**src/rtl/player_input_ctrl.sv**
```systemverilog
// rtl/player_input_ctrl.sv - submit-button synchroniser, debouncer and guess capture/handshake front end
module player_input_ctrl #(
    parameter int GUESS_W         = 4,
    parameter int DEBOUNCE_CYCLES = 16,
    parameter int MAX_GUESSES     = 7,
    parameter int CNT_W           = $clog2(MAX_GUESSES + 1)
) (
    input  logic               clk,
    input  logic               rst_n,
    input  logic [GUESS_W-1:0] switches,
    input  logic               btn_submit,
    input  logic               new_round,
    input  logic               guess_ready,
    output logic [GUESS_W-1:0] guess_data,
    output logic               guess_valid,
    output logic [CNT_W-1:0]   guess_count,
    output logic               guesses_exhausted,
    output logic               btn_dropped
);

    localparam int DB_W = (DEBOUNCE_CYCLES > 1) ? $clog2(DEBOUNCE_CYCLES) : 1;

    typedef enum logic [1:0] {
        IDLE,
        PENDING,
        LOCKED
    } state_t;

    state_t             state, state_n;
    logic               sync1, sync2;
    logic               db, db_d;
    logic [DB_W-1:0]    cnt;
    logic               press;

    logic [GUESS_W-1:0] data_n;
    logic               valid_n;
    logic [CNT_W-1:0]   count_n;
    logic               exhausted_n;
    logic               dropped_n;

    // Debouncer: db follows sync2 only after it has disagreed for DEBOUNCE_CYCLES edges in a row.
    always_ff @(posedge clk) begin
        if (!rst_n) begin
            sync1 <= 1'b0;
            sync2 <= 1'b0;
            db    <= 1'b0;
            db_d  <= 1'b0;
            cnt   <= '0;
        end else begin
            sync1 <= btn_submit;
            sync2 <= sync1;
            db_d  <= db;
            if (sync2 == db) begin
                cnt <= '0;
            end else if (cnt == DB_W'(DEBOUNCE_CYCLES - 1)) begin
                db  <= sync2;
                cnt <= '0;
            end else begin
                cnt <= cnt + DB_W'(1);
            end
        end
    end

    assign press = db & ~db_d;

    always_ff @(posedge clk) begin
        if (!rst_n) begin
            state             <= IDLE;
            guess_data        <= '0;
            guess_valid       <= 1'b0;
            guess_count       <= '0;
            guesses_exhausted <= 1'b0;
            btn_dropped       <= 1'b0;
        end else begin
            state             <= state_n;
            guess_data        <= data_n;
            guess_valid       <= valid_n;
            guess_count       <= count_n;
            guesses_exhausted <= exhausted_n;
            btn_dropped       <= dropped_n;
        end
    end

    always_comb begin
        state_n     = state;
        data_n      = guess_data;
        valid_n     = guess_valid;
        count_n     = guess_count;
        exhausted_n = guesses_exhausted;
        dropped_n   = 1'b0;

        // new_round wins over everything; a press in that same cycle is swallowed silently.
        if (new_round) begin
            state_n     = IDLE;
            valid_n     = 1'b0;
            count_n     = '0;
            exhausted_n = 1'b0;
        end else begin
            case (state)
                IDLE: begin
                    if (press) begin
                        data_n  = switches;
                        valid_n = 1'b1;
                        state_n = PENDING;
                    end
                end
                PENDING: begin
                    dropped_n = press;
                    if (guess_valid && guess_ready) begin
                        valid_n = 1'b0;
                        count_n = guess_count + CNT_W'(1);
                        if (count_n == CNT_W'(MAX_GUESSES)) begin
                            exhausted_n = 1'b1;
                            state_n     = LOCKED;
                        end else begin
                            state_n = IDLE;
                        end
                    end
                end
                LOCKED: begin
                    dropped_n = press;
                    valid_n   = 1'b0;
                end
                default: begin
                    state_n = IDLE;
                    valid_n = 1'b0;
                end
            endcase
        end
    end

endmodule

```
**config.mk**
```make
export PLATFORM = ihp-sg13g2
export DESIGN_NAME = player_input_ctrl
export DESIGN_NICKNAME = d
export VERILOG_FILES = /design/src/rtl/player_input_ctrl.sv
export SDC_FILE = /design/constraint.sdc
export NUM_CORES = 1
export LEC_CHECK = 0
export BUFFER_PORTS_ARGS = -buffer_cell sg13g2_buf_2
export CORE_MARGIN = 20
export CORE_UTILIZATION = 30
export CTS_BUF_LIST = sg13g2_buf_2
export DETAILED_ROUTE_END_ITERATION = 10
export GPL_TIMING_DRIVEN = 1
export MAX_ROUTING_LAYER = Metal4
export SYNTH_ARGS = -nofsm -noshare
export SYNTH_HDL_FRONTEND = slang
export SYNTH_SLANG_ARGS = --single-unit
```
**constraint.sdc**
```tcl
create_clock -name clk -period 0.8 [get_ports clk]
set_input_delay 0.12 -clock clk [delete_from_list [all_inputs] [get_ports clk]]
set_output_delay 0.12 -clock clk [all_outputs]
set_load 0.01 [all_outputs]
```
**ihp-sg13g2_excerpts/config.mk**
```make
# From ihp-sg13g2/config.mk (excerpt)
# The design's config.mk overrides what is set with ?=.
export DONT_USE_CELLS += \
sg13g2_lgcp_1 \
sg13g2_sighold \
sg13g2_slgcp_1 \
sg13g2_dfrbp_2
export MIN_ROUTING_LAYER    ?= Metal2
export MAX_ROUTING_LAYER    ?= Metal5
```
**ihp-sg13g2_excerpts/tech.lef**
```lef
# From ihp-sg13g2/lef/sg13g2_tech.lef (excerpt)
LAYER Metal2
  TYPE ROUTING ;
  DIRECTION VERTICAL ;
  PITCH 0.48 ;
  WIDTH 0.20 ;
END Metal2
LAYER Metal3
  TYPE ROUTING ;
  DIRECTION HORIZONTAL ;
  PITCH 0.42 ;
  WIDTH 0.20 ;
END Metal3
LAYER Metal4
  TYPE ROUTING ;
  DIRECTION VERTICAL ;
  PITCH 0.48 ;
  WIDTH 0.20 ;
END Metal4
LAYER Metal5
  TYPE ROUTING ;
  DIRECTION HORIZONTAL ;
  PITCH 0.42 ;
  WIDTH 0.20 ;
END Metal5
# From ihp-sg13g2/lef/sg13g2_stdcell.lef (excerpt)
SITE CoreSite
  CLASS CORE ;
  SIZE 0.48 BY 3.78 ;
END CoreSite
```
**ihp-sg13g2_excerpts/setRC.tcl**
```tcl
# From ihp-sg13g2/setRC.tcl (excerpt)
# Resistance in kohm and capacitance in pF, per um of wire. Final timing uses extracted values instead.
set_layer_rc -layer Metal2 -resistance 2.53519E-03 -capacitance 1.69121E-04
set_layer_rc -layer Metal3 -resistance 1.54329E-03 -capacitance 1.82832E-04
set_layer_rc -layer Metal4 -resistance 6.31424E-04 -capacitance 1.66454E-04
set_layer_rc -layer Metal5 -resistance 6.84051E-04 -capacitance 8.57431E-05
set_wire_rc -signal -resistance 2.07259E-03 -capacitance 1.73072E-04
set_wire_rc -clock -resistance 2.48603E-03 -capacitance 1.44812E-04
```
**ihp-sg13g2_excerpts/cells.lib**
```liberty
/* Excerpt of the cell library that the flow read, with its values unchanged. Cells: for some kinds
   of gate, the type with the most total area after synthesis (run 1). Some cells of the worst setup
   path after layout (run 1) are included. Some of that path's arcs have their delay table, in full.
   Where several tables fit an arc's edges, the slowest sets its delay; tables that set no delay on
   this path are left out. The other tables are samples, cut to their first index points. Other
   cells, attributes and tables are omitted. */
/* ihp-sg13g2/lib/sg13g2_stdcell_typ_1p20V_25C.lib */
library (sg13g2_stdcell_typ_1p20V_25C) {
  delay_model : table_lookup;
  capacitive_load_unit (1,pf);
  leakage_power_unit : "1pW";
  time_unit : "1ns";
  voltage_unit : "1V";
  nom_temperature : 25;
  nom_voltage : 1.2;
  operating_conditions (sg13g2_stdcell_typ_1p20V_25C) {
    process : 1;
    temperature : 25;
    voltage : 1.2;
  }
  lu_table_template (TIMING_DELAY_7x7ds1) {
    variable_1 : input_net_transition;
    variable_2 : total_output_net_capacitance;
  }
  power_lut_template (passive_POWER_7x1ds1) {
    variable_1 : input_transition_time;
  }
  cell (sg13g2_and2_1) {
    area : 9.072;
    cell_leakage_power : 137.61;
    pin (X) {
      direction : "output";
      function : "(A*B)";
    }
    pin (A) {
      direction : "input";
      capacitance : 0.00254256;
    }
    pin (B) {
      direction : "input";
      capacitance : 0.00253612;
    }
  }
  cell (sg13g2_buf_2) {
    area : 9.072;
    pin (X) {
      direction : "output";
      function : "A";
      timing () {
        related_pin : "A";
        timing_sense : positive_unate;
        timing_type : combinational;
        cell_rise (TIMING_DELAY_7x7ds1) {
          index_1 ("0.0186, 0.0966, 0.174, 0.3294, 0.6408, 1.263, 2.5074");
          index_2 ("0.001, 0.0468, 0.078, 0.1296, 0.216, 0.36, 0.6");
          values ( \
            "0.0560683, 0.126202, 0.169967, 0.241918, 0.362315, 0.562233, 0.895548", \
            "0.0935084, 0.164723, 0.20844, 0.280341, 0.400506, 0.601202, 0.934418", \
            "0.117733, 0.190429, 0.234213, 0.306203, 0.42641, 0.626761, 0.960431", \
            "0.152792, 0.229717, 0.272788, 0.344359, 0.46425, 0.664215, 0.997503", \
            "0.200937, 0.287749, 0.330368, 0.401223, 0.520785, 0.719891, 1.05289", \
            "0.26609, 0.368462, 0.411913, 0.48229, 0.601108, 0.800279, 1.13212", \
            "0.354724, 0.48041, 0.528316, 0.600564, 0.719995, 0.917843, 1.24889" \
          );
        }
      }
    }
    pin (A) {
      direction : "input";
      capacitance : 0.00261926;
    }
  }
  cell (sg13g2_dfrbpq_1) {
    area : 48.9888;
    cell_leakage_power : 510.516;
    pin (Q) {
      direction : "output";
      function : "IQ";
    }
    pin (CLK) {
      direction : "input";
      capacitance : 0.00276968;
      internal_power () {
        rise_power (passive_POWER_7x1ds1) {
          index_1 ("0.0186, 0.0966");
          values ( \
            "0.0110468, 0.0106605" \
          );
        }
      }
    }
    pin (D) {
      direction : "input";
      capacitance : 0.00141962;
    }
    pin (RESET_B) {
      direction : "input";
      capacitance : 0.00508666;
    }
    ff (IQ,IQN) {
      clear : "RESET_B'";
      clocked_on : "CLK";
      next_state : "D";
    }
  }
  cell (sg13g2_mux2_1) {
    area : 18.144;
    cell_leakage_power : 246.339;
    pin (X) {
      direction : "output";
      function : "(!S*A0)+(S*A1)";
      timing () {
        related_pin : "S";
        timing_sense : negative_unate;
        timing_type : combinational;
        when : "(A0 * !A1)";
        cell_fall (TIMING_DELAY_7x7ds1) {
          index_1 ("0.0186, 0.0966, 0.174, 0.3294, 0.6408, 1.263, 2.5074");
          index_2 ("0.001, 0.0234, 0.039, 0.0648, 0.108, 0.18, 0.3");
          values ( \
            "0.138607, 0.204684, 0.240811, 0.299048, 0.395457, 0.555442, 0.821987", \
            "0.171992, 0.237997, 0.274246, 0.332492, 0.428918, 0.58914, 0.855724", \
            "0.193266, 0.259153, 0.295551, 0.353757, 0.450214, 0.610351, 0.876965", \
            "0.223782, 0.289763, 0.326061, 0.384371, 0.480781, 0.640974, 0.90745", \
            "0.268417, 0.334422, 0.370815, 0.429111, 0.525507, 0.685743, 0.952196", \
            "0.330238, 0.396961, 0.433315, 0.491585, 0.588106, 0.748273, 1.01484", \
            "0.412935, 0.481315, 0.517845, 0.576458, 0.672935, 0.833431, 1.0999" \
          );
        }
      }
    }
    pin (A0) {
      direction : "input";
      capacitance : 0.00278055;
    }
    pin (A1) {
      direction : "input";
      capacitance : 0.00288461;
    }
    pin (S) {
      direction : "input";
      capacitance : 0.00505031;
    }
  }
  cell (sg13g2_nor2_1) {
    area : 7.2576;
    cell_leakage_power : 82.9235;
    pin (Y) {
      direction : "output";
      function : "!(A+B)";
    }
    pin (A) {
      direction : "input";
      capacitance : 0.00304068;
    }
    pin (B) {
      direction : "input";
      capacitance : 0.00291906;
    }
  }
}
```
The excerpt's cells in the synthesized netlist (run 1)
- instances and area (cell type ; number ; area of all instances (um^2)):
    dfrbpq_1 ; 20 ; 979.8
    and2_1 ; 15 ; 136.1
    mux2_1 ; 6 ; 108.9
    nor2_1 ; 7 ; 50.8
    types not in the excerpt (19) ; 39 ; 395.5
    total ; 87 ; 1671.1

Cell delays on the worst setup path of the routed design (run 1)
Loads are pin plus wire capacitance. Wire resistance can move a delay away from a plain table lookup.
- path type: reg-to-reg
- clock arrival at the launching flip-flop: 0.1877 ns
- arc by arc (cell type ; pins ; edges ; wire delay to the input (ns) ; slew at the input (ns) ; fanout ; load (pF) ; arc delay (ns) ; arrival at the output (ns)):
    dfrbpq_1 ; CLK -> Q ; rise -> fall ; 0.0000 ; 0.0568 ; 1 ; 0.0024 ; 0.1761 ; 0.3638
    nand2b_2 ; A_N -> Y ; fall -> fall ; 0.0000 ; 0.0182 ; 2 ; 0.0099 ; 0.1042 ; 0.4680
    nor4_2 ; D -> Y ; fall -> rise ; 0.0001 ; 0.0456 ; 1 ; 0.0049 ; 0.0943 ; 0.5624
    buf_2 ; A -> X ; rise -> rise ; 0.0001 ; 0.1038 ; 4 ; 0.0296 ; 0.1401 ; 0.7025
    mux2_1 ; S -> X ; rise -> fall ; 0.0006 ; 0.0713 ; 1 ; 0.0033 ; 0.1680 ; 0.8712
- arrival time: 0.8712 ns
- required time: 0.8731 ns
- slack: 0.0019 ns

==> impl_metrics.csv, run 1 <==
group,metric,value,unit
placed_design,dpl.hpwl,2040,um
cts,cts_buffers,5,
global_routing,grt_max_degree,9,
power,switchingPower,0.232,mW
global_routing,antenna_found_initial,0,
power,p_per_area,827,nW/um2
synthesis,synth_area,1670,um2
critical_path,critPathRequiredTime,0.87,ns
cts,htree_num_levels,2,
floorplan,tapCellCount,0,
timing,post-route-period-util,99.8,%
global_routing,grtUsageTotal,4.17,%
timing,final.setup_skew,0.00754,ns
floorplan,io_pins,19,
global_routing,overflow,0,
critical_path,endpoint_kind,"flip-flop",
power,swShare,13.4,%
placed_design,numPlacedInstances,131,
drt,viasPerCell,4.87,
floorplan,fp-row-count,19,
cts,clock_sinks,20,
critical_path,crit_fanout,4,
flow_run,cap_violations,0,
drt,dr.first_iter.drc_count,15,
min_path,min_from,"btn_submit",
timing,finalMaxSlewViolations,0,
power,power.internal,1.50,mW
floorplan,coreArea,5340,um2
drt,wl_per_cell,18.7,um
placed_design,gp_congestion,0.649,
drt,vias,662,
floorplan,floorplan.die_area,13100,um2
finish,fill_cells,342,
power,vdd_drop_max,0.00493,V
drt,finalWirelength,2540,um
finish,final_net_count,147,
synthesis,ys_seq_elements,20,
finish,final_cell_mix,"buf_2 (24), tiehi (20), dfrbpq_1 (19)",
floorplan,die_h,115,um
timing,rsz0062_at_grt,"yes",
finish,stdcell_area,2090,um2
critical_path,r2r_cells,4,
min_path,hp-class,"in2reg",
cts,max-clock-path-buffers,2,
timing,max_freq,1.25,GHz
timing,setup_violations,0,
cts,cts_root_buf,"buf_2",
drt,drcViolationCount,0,
placed_design,placed_cell_area,2020,um2
finish,final_cells,136,
critical_path,cp-start-kind,"flip-flop",
outcome,status,"finished, final reports clean",
synthesis,synth_cells,87,
critical_path,reg2reg_slack,0.002,ns
synthesis,yosysWarnings,1,
power,leakage,210,nW
finish,layout-drive-gt1-share,22.8,%
finish,num_antenna_cells,0,
critical_path,worstSetupPathType,"reg2reg",
timing,fin_crit,0.798,ns
finish,final_common_cell,"buf_2",
cts,cts.clk_slew.worst_paths,0.06,ns
cts,cts_setup_buffers,0,
timing,drv_fanout,0,
critical_path,worstReg2RegEnd,"guess_data[3]$_SDFFE_PN0P_",
timing,tightestPinTransition,0.160,ns
drt,first_pass_iters,4,
synthesis,synth.avg_cell_area,19.2,um2
power,p_comb_share,2.9,%
placed_design,numPortBuffers,18,
critical_path,cp_data_arrival_time,0.87,ns
cts,worstSkewPairLatency,0.19,ns
critical_path,startpoint,"db_d$_SDFF_PN0_",
power,pwr-share-seq,78.3,%
finish,multiInputGateArea,677,um2
drt,ant_nets,0,
floorplan,start_util,31.3,%
cts,tritoncts,"done",
cts,cts_hold_buf,0,
synthesis,synth_cell_types,23,
floorplan,die_width,115,um
timing,slew_headroom,93.6,%
finish,ff_latch_area,982,um2
global_routing,grt_pass1_vias,717,
cts,cts_resized,0,
timing,hold_violations,0,
critical_path,crit_path_end,"guess_data[3]$_SDFFE_PN0P_",
finish,syn_to_final_growth,25.0,%
synthesis,yosysSeqAreaShare,58.6,%
global_routing,grt_pass1_wl,4010,um
power,clkPwrFrac,18.8,%
critical_path,reg2reg_from,"db_d$_SDFF_PN0_",
## worst max-delay path: stages (launching register included)
cell and delay (ns):
dfrbpq_1 0.18, nand2b_2 0.10, nor4_2 0.09, buf_2 0.14, mux2_1 0.17
## per-layer routing
metal   GRT usage, %  wire (um)  vias to the layer above
Metal1             -          -                      381
Metal2          7.69       1320                      275
Metal3          4.67       1130                        6
Metal4             0         88                        0
Metal5             -          0                        -
## power by group through the flow
stage | Combinational, mW | Clock (mW) | Sequential, mW
after CTS | 0.0497 | 0.346 | 1.35
final | 0.0505 | 0.325 | 1.35
after global placement | 0.0474 | 0 | 1.37
after detailed placement | 0.0496 | 0 | 1.37
after floorplan | 0.0281 | 0 | 1.37
after global routing | 0.0573 | 0.377 | 1.35
## cell families (layout without fill, tap and decap cells)
| group | count (synthesis) | count (layout) | share of synthesized area (%) |
|---|---|---|---|
| compound gates | 7 | 7 | 4.02 |
| xor+xnor | 4 | 4 | 3.47 |
| buf+inv | 4 | 34 | 1.41 |
| flops | 20 | 20 | 58.6 |
| mux | 7 | 7 | 7.71 |
| other cells | 1 | 20 | 0.434 |
| simple gates | 44 | 44 | 24.3 |
## metrics by stage
step / total power, mW / hold WS, ns / setup TNS, ns / setup slack, ns / utilization, %
after floorplan: 1.40 / 0.211 / 0 / 0.0180 / -
after global placement: 1.42 / 0.253 / 0 / 0.0234 / 37.9
after detailed placement: 1.42 / 0.255 / 0 / 0.0120 / 37.9
after CTS: 1.75 / 0.0689 / -0.0207 / -0.0110 / 38.7
after global routing: 1.78 / 0.0591 / -0.199 / -0.0547 / 39.1
final: 1.73 / 0.0820 / 0 / 0.00189 / 39.1
## synth_stat cells
cell type,count,share of area [%]
or3_1,1,0.76
mux2_1,6,6.5
o21ai_1,2,1.1
a21oi_1,4,2.2
mux2_2,1,1.2
nand2b_2,1,0.87
nand4_1,1,0.65
xor2_1,3,2.6
nor2_1,7,3.0
nand3b_1,2,1.5
nand2b_1,5,2.7
and2_1,15,8.1
xnor2_1,1,0.87
nand2_1,6,2.6
nor2b_1,1,0.54
inv_1,3,0.98
tiehi,1,0.43
nor3_1,3,1.6
dfrbpq_1,20,59
nor4_2,1,1.3
buf_1,1,0.43
nand3_1,1,0.54
a21o_1,1,0.76
## registers in the layout, indices dropped and copies added, names as in the netlist
name	flops
cnt	4
btn_dropped	1
guess_valid	1
db_d	1
sync2	1
guess_data	4
state	2
guess_count	3
sync1	1
db	1
guesses_exhausted	1
## worst min path at each step
stage / end / slack [ns] / depth (start not counted)
4_1_cts: sync1$_SDFF_PN0_ / 0.07 / 2
2_1_floorplan: sync1$_SDFF_PN0_ / 0.21 / 1
5_1_grt: sync1$_SDFF_PN0_ / 0.06 / 2
3_5_place_dp: sync2$_SDFF_PN0_ / 0.25 / 1
6_report: sync1$_SDFF_PN0_ / 0.08 / 2
3_3_place_gp: sync2$_SDFF_PN0_ / 0.25 / 1
## area by class of cell
class / instances / area share (%)
Clock buffer: 5 / 2.17
Inverter: 3 / 0.782
Multi-Input combinational cell: 62 / 32.4
Sequential cell: 20 / 47.0
Tie cell: 20 / 6.95
Timing Repair Buffer: 26 / 10.7
Note: power is estimated with default switching activity, not from simulation.
==> inputs of run 2 (changes only) <==
--- a/config.mk
+++ b/config.mk
@@ -11,7 +11,6 @@
 export CTS_BUF_LIST = sg13g2_buf_2
 export DETAILED_ROUTE_END_ITERATION = 10
 export GPL_TIMING_DRIVEN = 1
-export MAX_ROUTING_LAYER = Metal4
 export SYNTH_ARGS = -nofsm -noshare
 export SYNTH_HDL_FRONTEND = slang
 export SYNTH_SLANG_ARGS = --single-unit
==> run 2 against run 1 <==
Die area stayed put. Global-route usage decreased by 1.2 points. Maximum frequency about the same. Critical endpoint unchanged. Largest cell class unchanged. Highest routed layer unchanged.
==> impl_metrics.csv, run 2 (same netlist as run 1, synthesis figures left out) <==
group,metric,value,unit
cts,worstSkewPairLatency,0.19,ns
cts,tritoncts,"done",
power,vdd_drop_max,0.00493,V
drt,wl_per_cell,18.9,um
floorplan,fp-row-count,19,
placed_design,dpl.hpwl,2040,um
timing,finalSetupTns,0,ns
timing,post-route-period-util,99.7,%
critical_path,worstReg2RegEnd,"guess_data[3]$_SDFFE_PN0P_",
finish,num_antenna_cells,0,
finish,final_net_count,147,
min_path,whs_path_depth,2,
critical_path,reg2reg_slack,0.002,ns
finish,syn_to_final_growth,25.0,%
global_routing,grt_pass1_wl,4000,um
flow_run,cap_violations,0,
floorplan,die_h,115,um
outcome,status,"finished, final reports clean",
power,leakage,210,nW
drt,vias,668,
cts,htree_num_levels,2,
drt,dr.first_iter.drc_count,13,
min_path,min_to,"sync1$_SDFF_PN0_",
floorplan,io_pins,19,
critical_path,crit_family,"simple AND/OR/NAND/NOR gates",
drt,first_pass_iters,4,
timing,rsz0062_at_grt,"yes",
cts,cts_buffers,5,
critical_path,crit_fanout,4,
global_routing,grt_pass1_vias,714,
timing,layout_setup_ws,0.00202,ns
finish,stdcell_area,2090,um2
timing,drv_fanout,0,
drt,finalWirelength,2570,um
critical_path,reg2reg_from,"db_d$_SDFF_PN0_",
floorplan,coreArea,5340,um2
timing,fin_crit,0.798,ns
timing,setup_violations,0,
floorplan,die_width,115,um
drt,viasPerCell,4.91,
finish,final_cells,136,
floorplan,start_util,31.3,%
critical_path,endpoint_kind,"flip-flop",
drt,drcViolationCount,0,
critical_path,cp-start-kind,"flip-flop",
finish,layout-drive-gt1-share,22.8,%
critical_path,r2r_cells,4,
critical_path,cp_slowest_cell,"dfrbpq_1",
power,p_per_area,827,nW/um2
timing,max_freq,1.25,GHz
cts,clock_sinks,20,
critical_path,worstSetupPathType,"reg2reg",
timing,tightestPinTransition,0.160,ns
critical_path,crit_buf_inv,1,
critical_path,critPathRequiredTime,0.87,ns
global_routing,grtUsageTotal,2.98,%
min_path,hp-class,"in2reg",
critical_path,crit_chain,"nand2b_2 -> nor4_2 -> buf_2 -> mux2_1",
timing,slew_headroom,93.6,%
cts,cts_setup_buffers,0,
floorplan,tapCellCount,0,
min_path,min_from,"btn_submit",
finish,final_cell_mix,"buf_2 (24), tiehi (20), dfrbpq_1 (19)",
placed_design,place_ws,0.0120,ns
cts,cts.clk_slew.worst_paths,0.06,ns
finish,final_core_util,39.1,%
global_routing,antenna_found_initial,0,
finish,reg_top3,"cnt (4), guess_data (4), guess_count (3)",
placed_design,numPlacedInstances,131,
placed_design,numPortBuffers,18,
critical_path,slowest_delay,0.18,ns
critical_path,cp_data_arrival_time,0.87,ns
global_routing,overflow,0,
timing,hold_violations,0,
placed_design,gp_congestion,0.524,
global_routing,grt_max_degree,9,
cts,cts_hold_buf,0,
floorplan,floorplan.die_area,13100,um2
timing,final.setup_skew,0.00776,ns
timing,finalMaxSlewViolations,0,
cts,max-clock-path-buffers,2,
drt,ant_nets,0,
finish,final_common_cell,"buf_2",
cts,cts_root_buf,"buf_2",
finish,fill_cells,342,
placed_design,placed_cell_area,2020,um2
-- run 2: where the power goes --
part,internal [mW],switching [mW]
sequential,1.35,0.00209
combinational,0.0211,0.0295
clock,0.124,0.201
-- run 2: worst max path at each step --
stage,from,endpoint,slack [ns],depth (start not counted)
2_1_floorplan,db_d$_SDFF_PN0_,guess_data[0]$_SDFFE_PN0P_,0.02,3
4_1_cts,db_d$_SDFF_PN0_,guess_data[3]$_SDFFE_PN0P_,-0.01,4
3_5_place_dp,db_d$_SDFF_PN0_,guess_data[3]$_SDFFE_PN0P_,0.01,4
5_1_grt,db_d$_SDFF_PN0_,guess_data[3]$_SDFFE_PN0P_,-0.05,4
6_report,db_d$_SDFF_PN0_,guess_data[3]$_SDFFE_PN0P_,0.002,4
3_3_place_gp,db_d$_SDFF_PN0_,guess_data[3]$_SDFFE_PN0P_,0.02,4
-- run 2: layer usage --
| metal | part of all wire, % | GRT usage (%) | vias to the layer above | wire length, um |
|---|---|---|---|---|
| Metal3 | 45 | 4.70 | 6 | 1150 |
| Metal4 | 1.9 | 0 | 0 | 49 |
| Metal5 | 0 | 0 | - | 0 |
| Metal1 | - | - | 381 | - |
| Metal2 | 53 | 7.57 | 281 | 1370 |
-- run 2: per-stage QoR --
step	total power, mW	hold WS, ns
after floorplan	1.40	0.211
after global placement	1.42	0.253
after detailed placement	1.42	0.255
after CTS	1.75	0.0689
after global routing	1.78	0.0588
final	1.73	0.0819
-- run 2: cell type report --
class                           count  area (um2)  area share [%]
Clock buffer                        5        45.4            2.17
Inverter                            3        16.3           0.782
Timing Repair Buffer               26         223            10.7
Tie cell                           20         145            6.95
Multi-Input combinational cell     62         677            32.4
Sequential cell                    20         982            47.0
-- run 2: what timing repair did --
action,CTS,global route
endpoints found under the setup margin,3,10
endpoints found under the hold margin,0,0
resized for setup,0,4
-- run 2: worst reg2reg max path, stage delays in order, from the launching register on --
cell and delay, ns:
dfrbpq_1 0.18, nand2b_2 0.10, nor4_2 0.09, buf_2 0.14, mux2_1 0.17
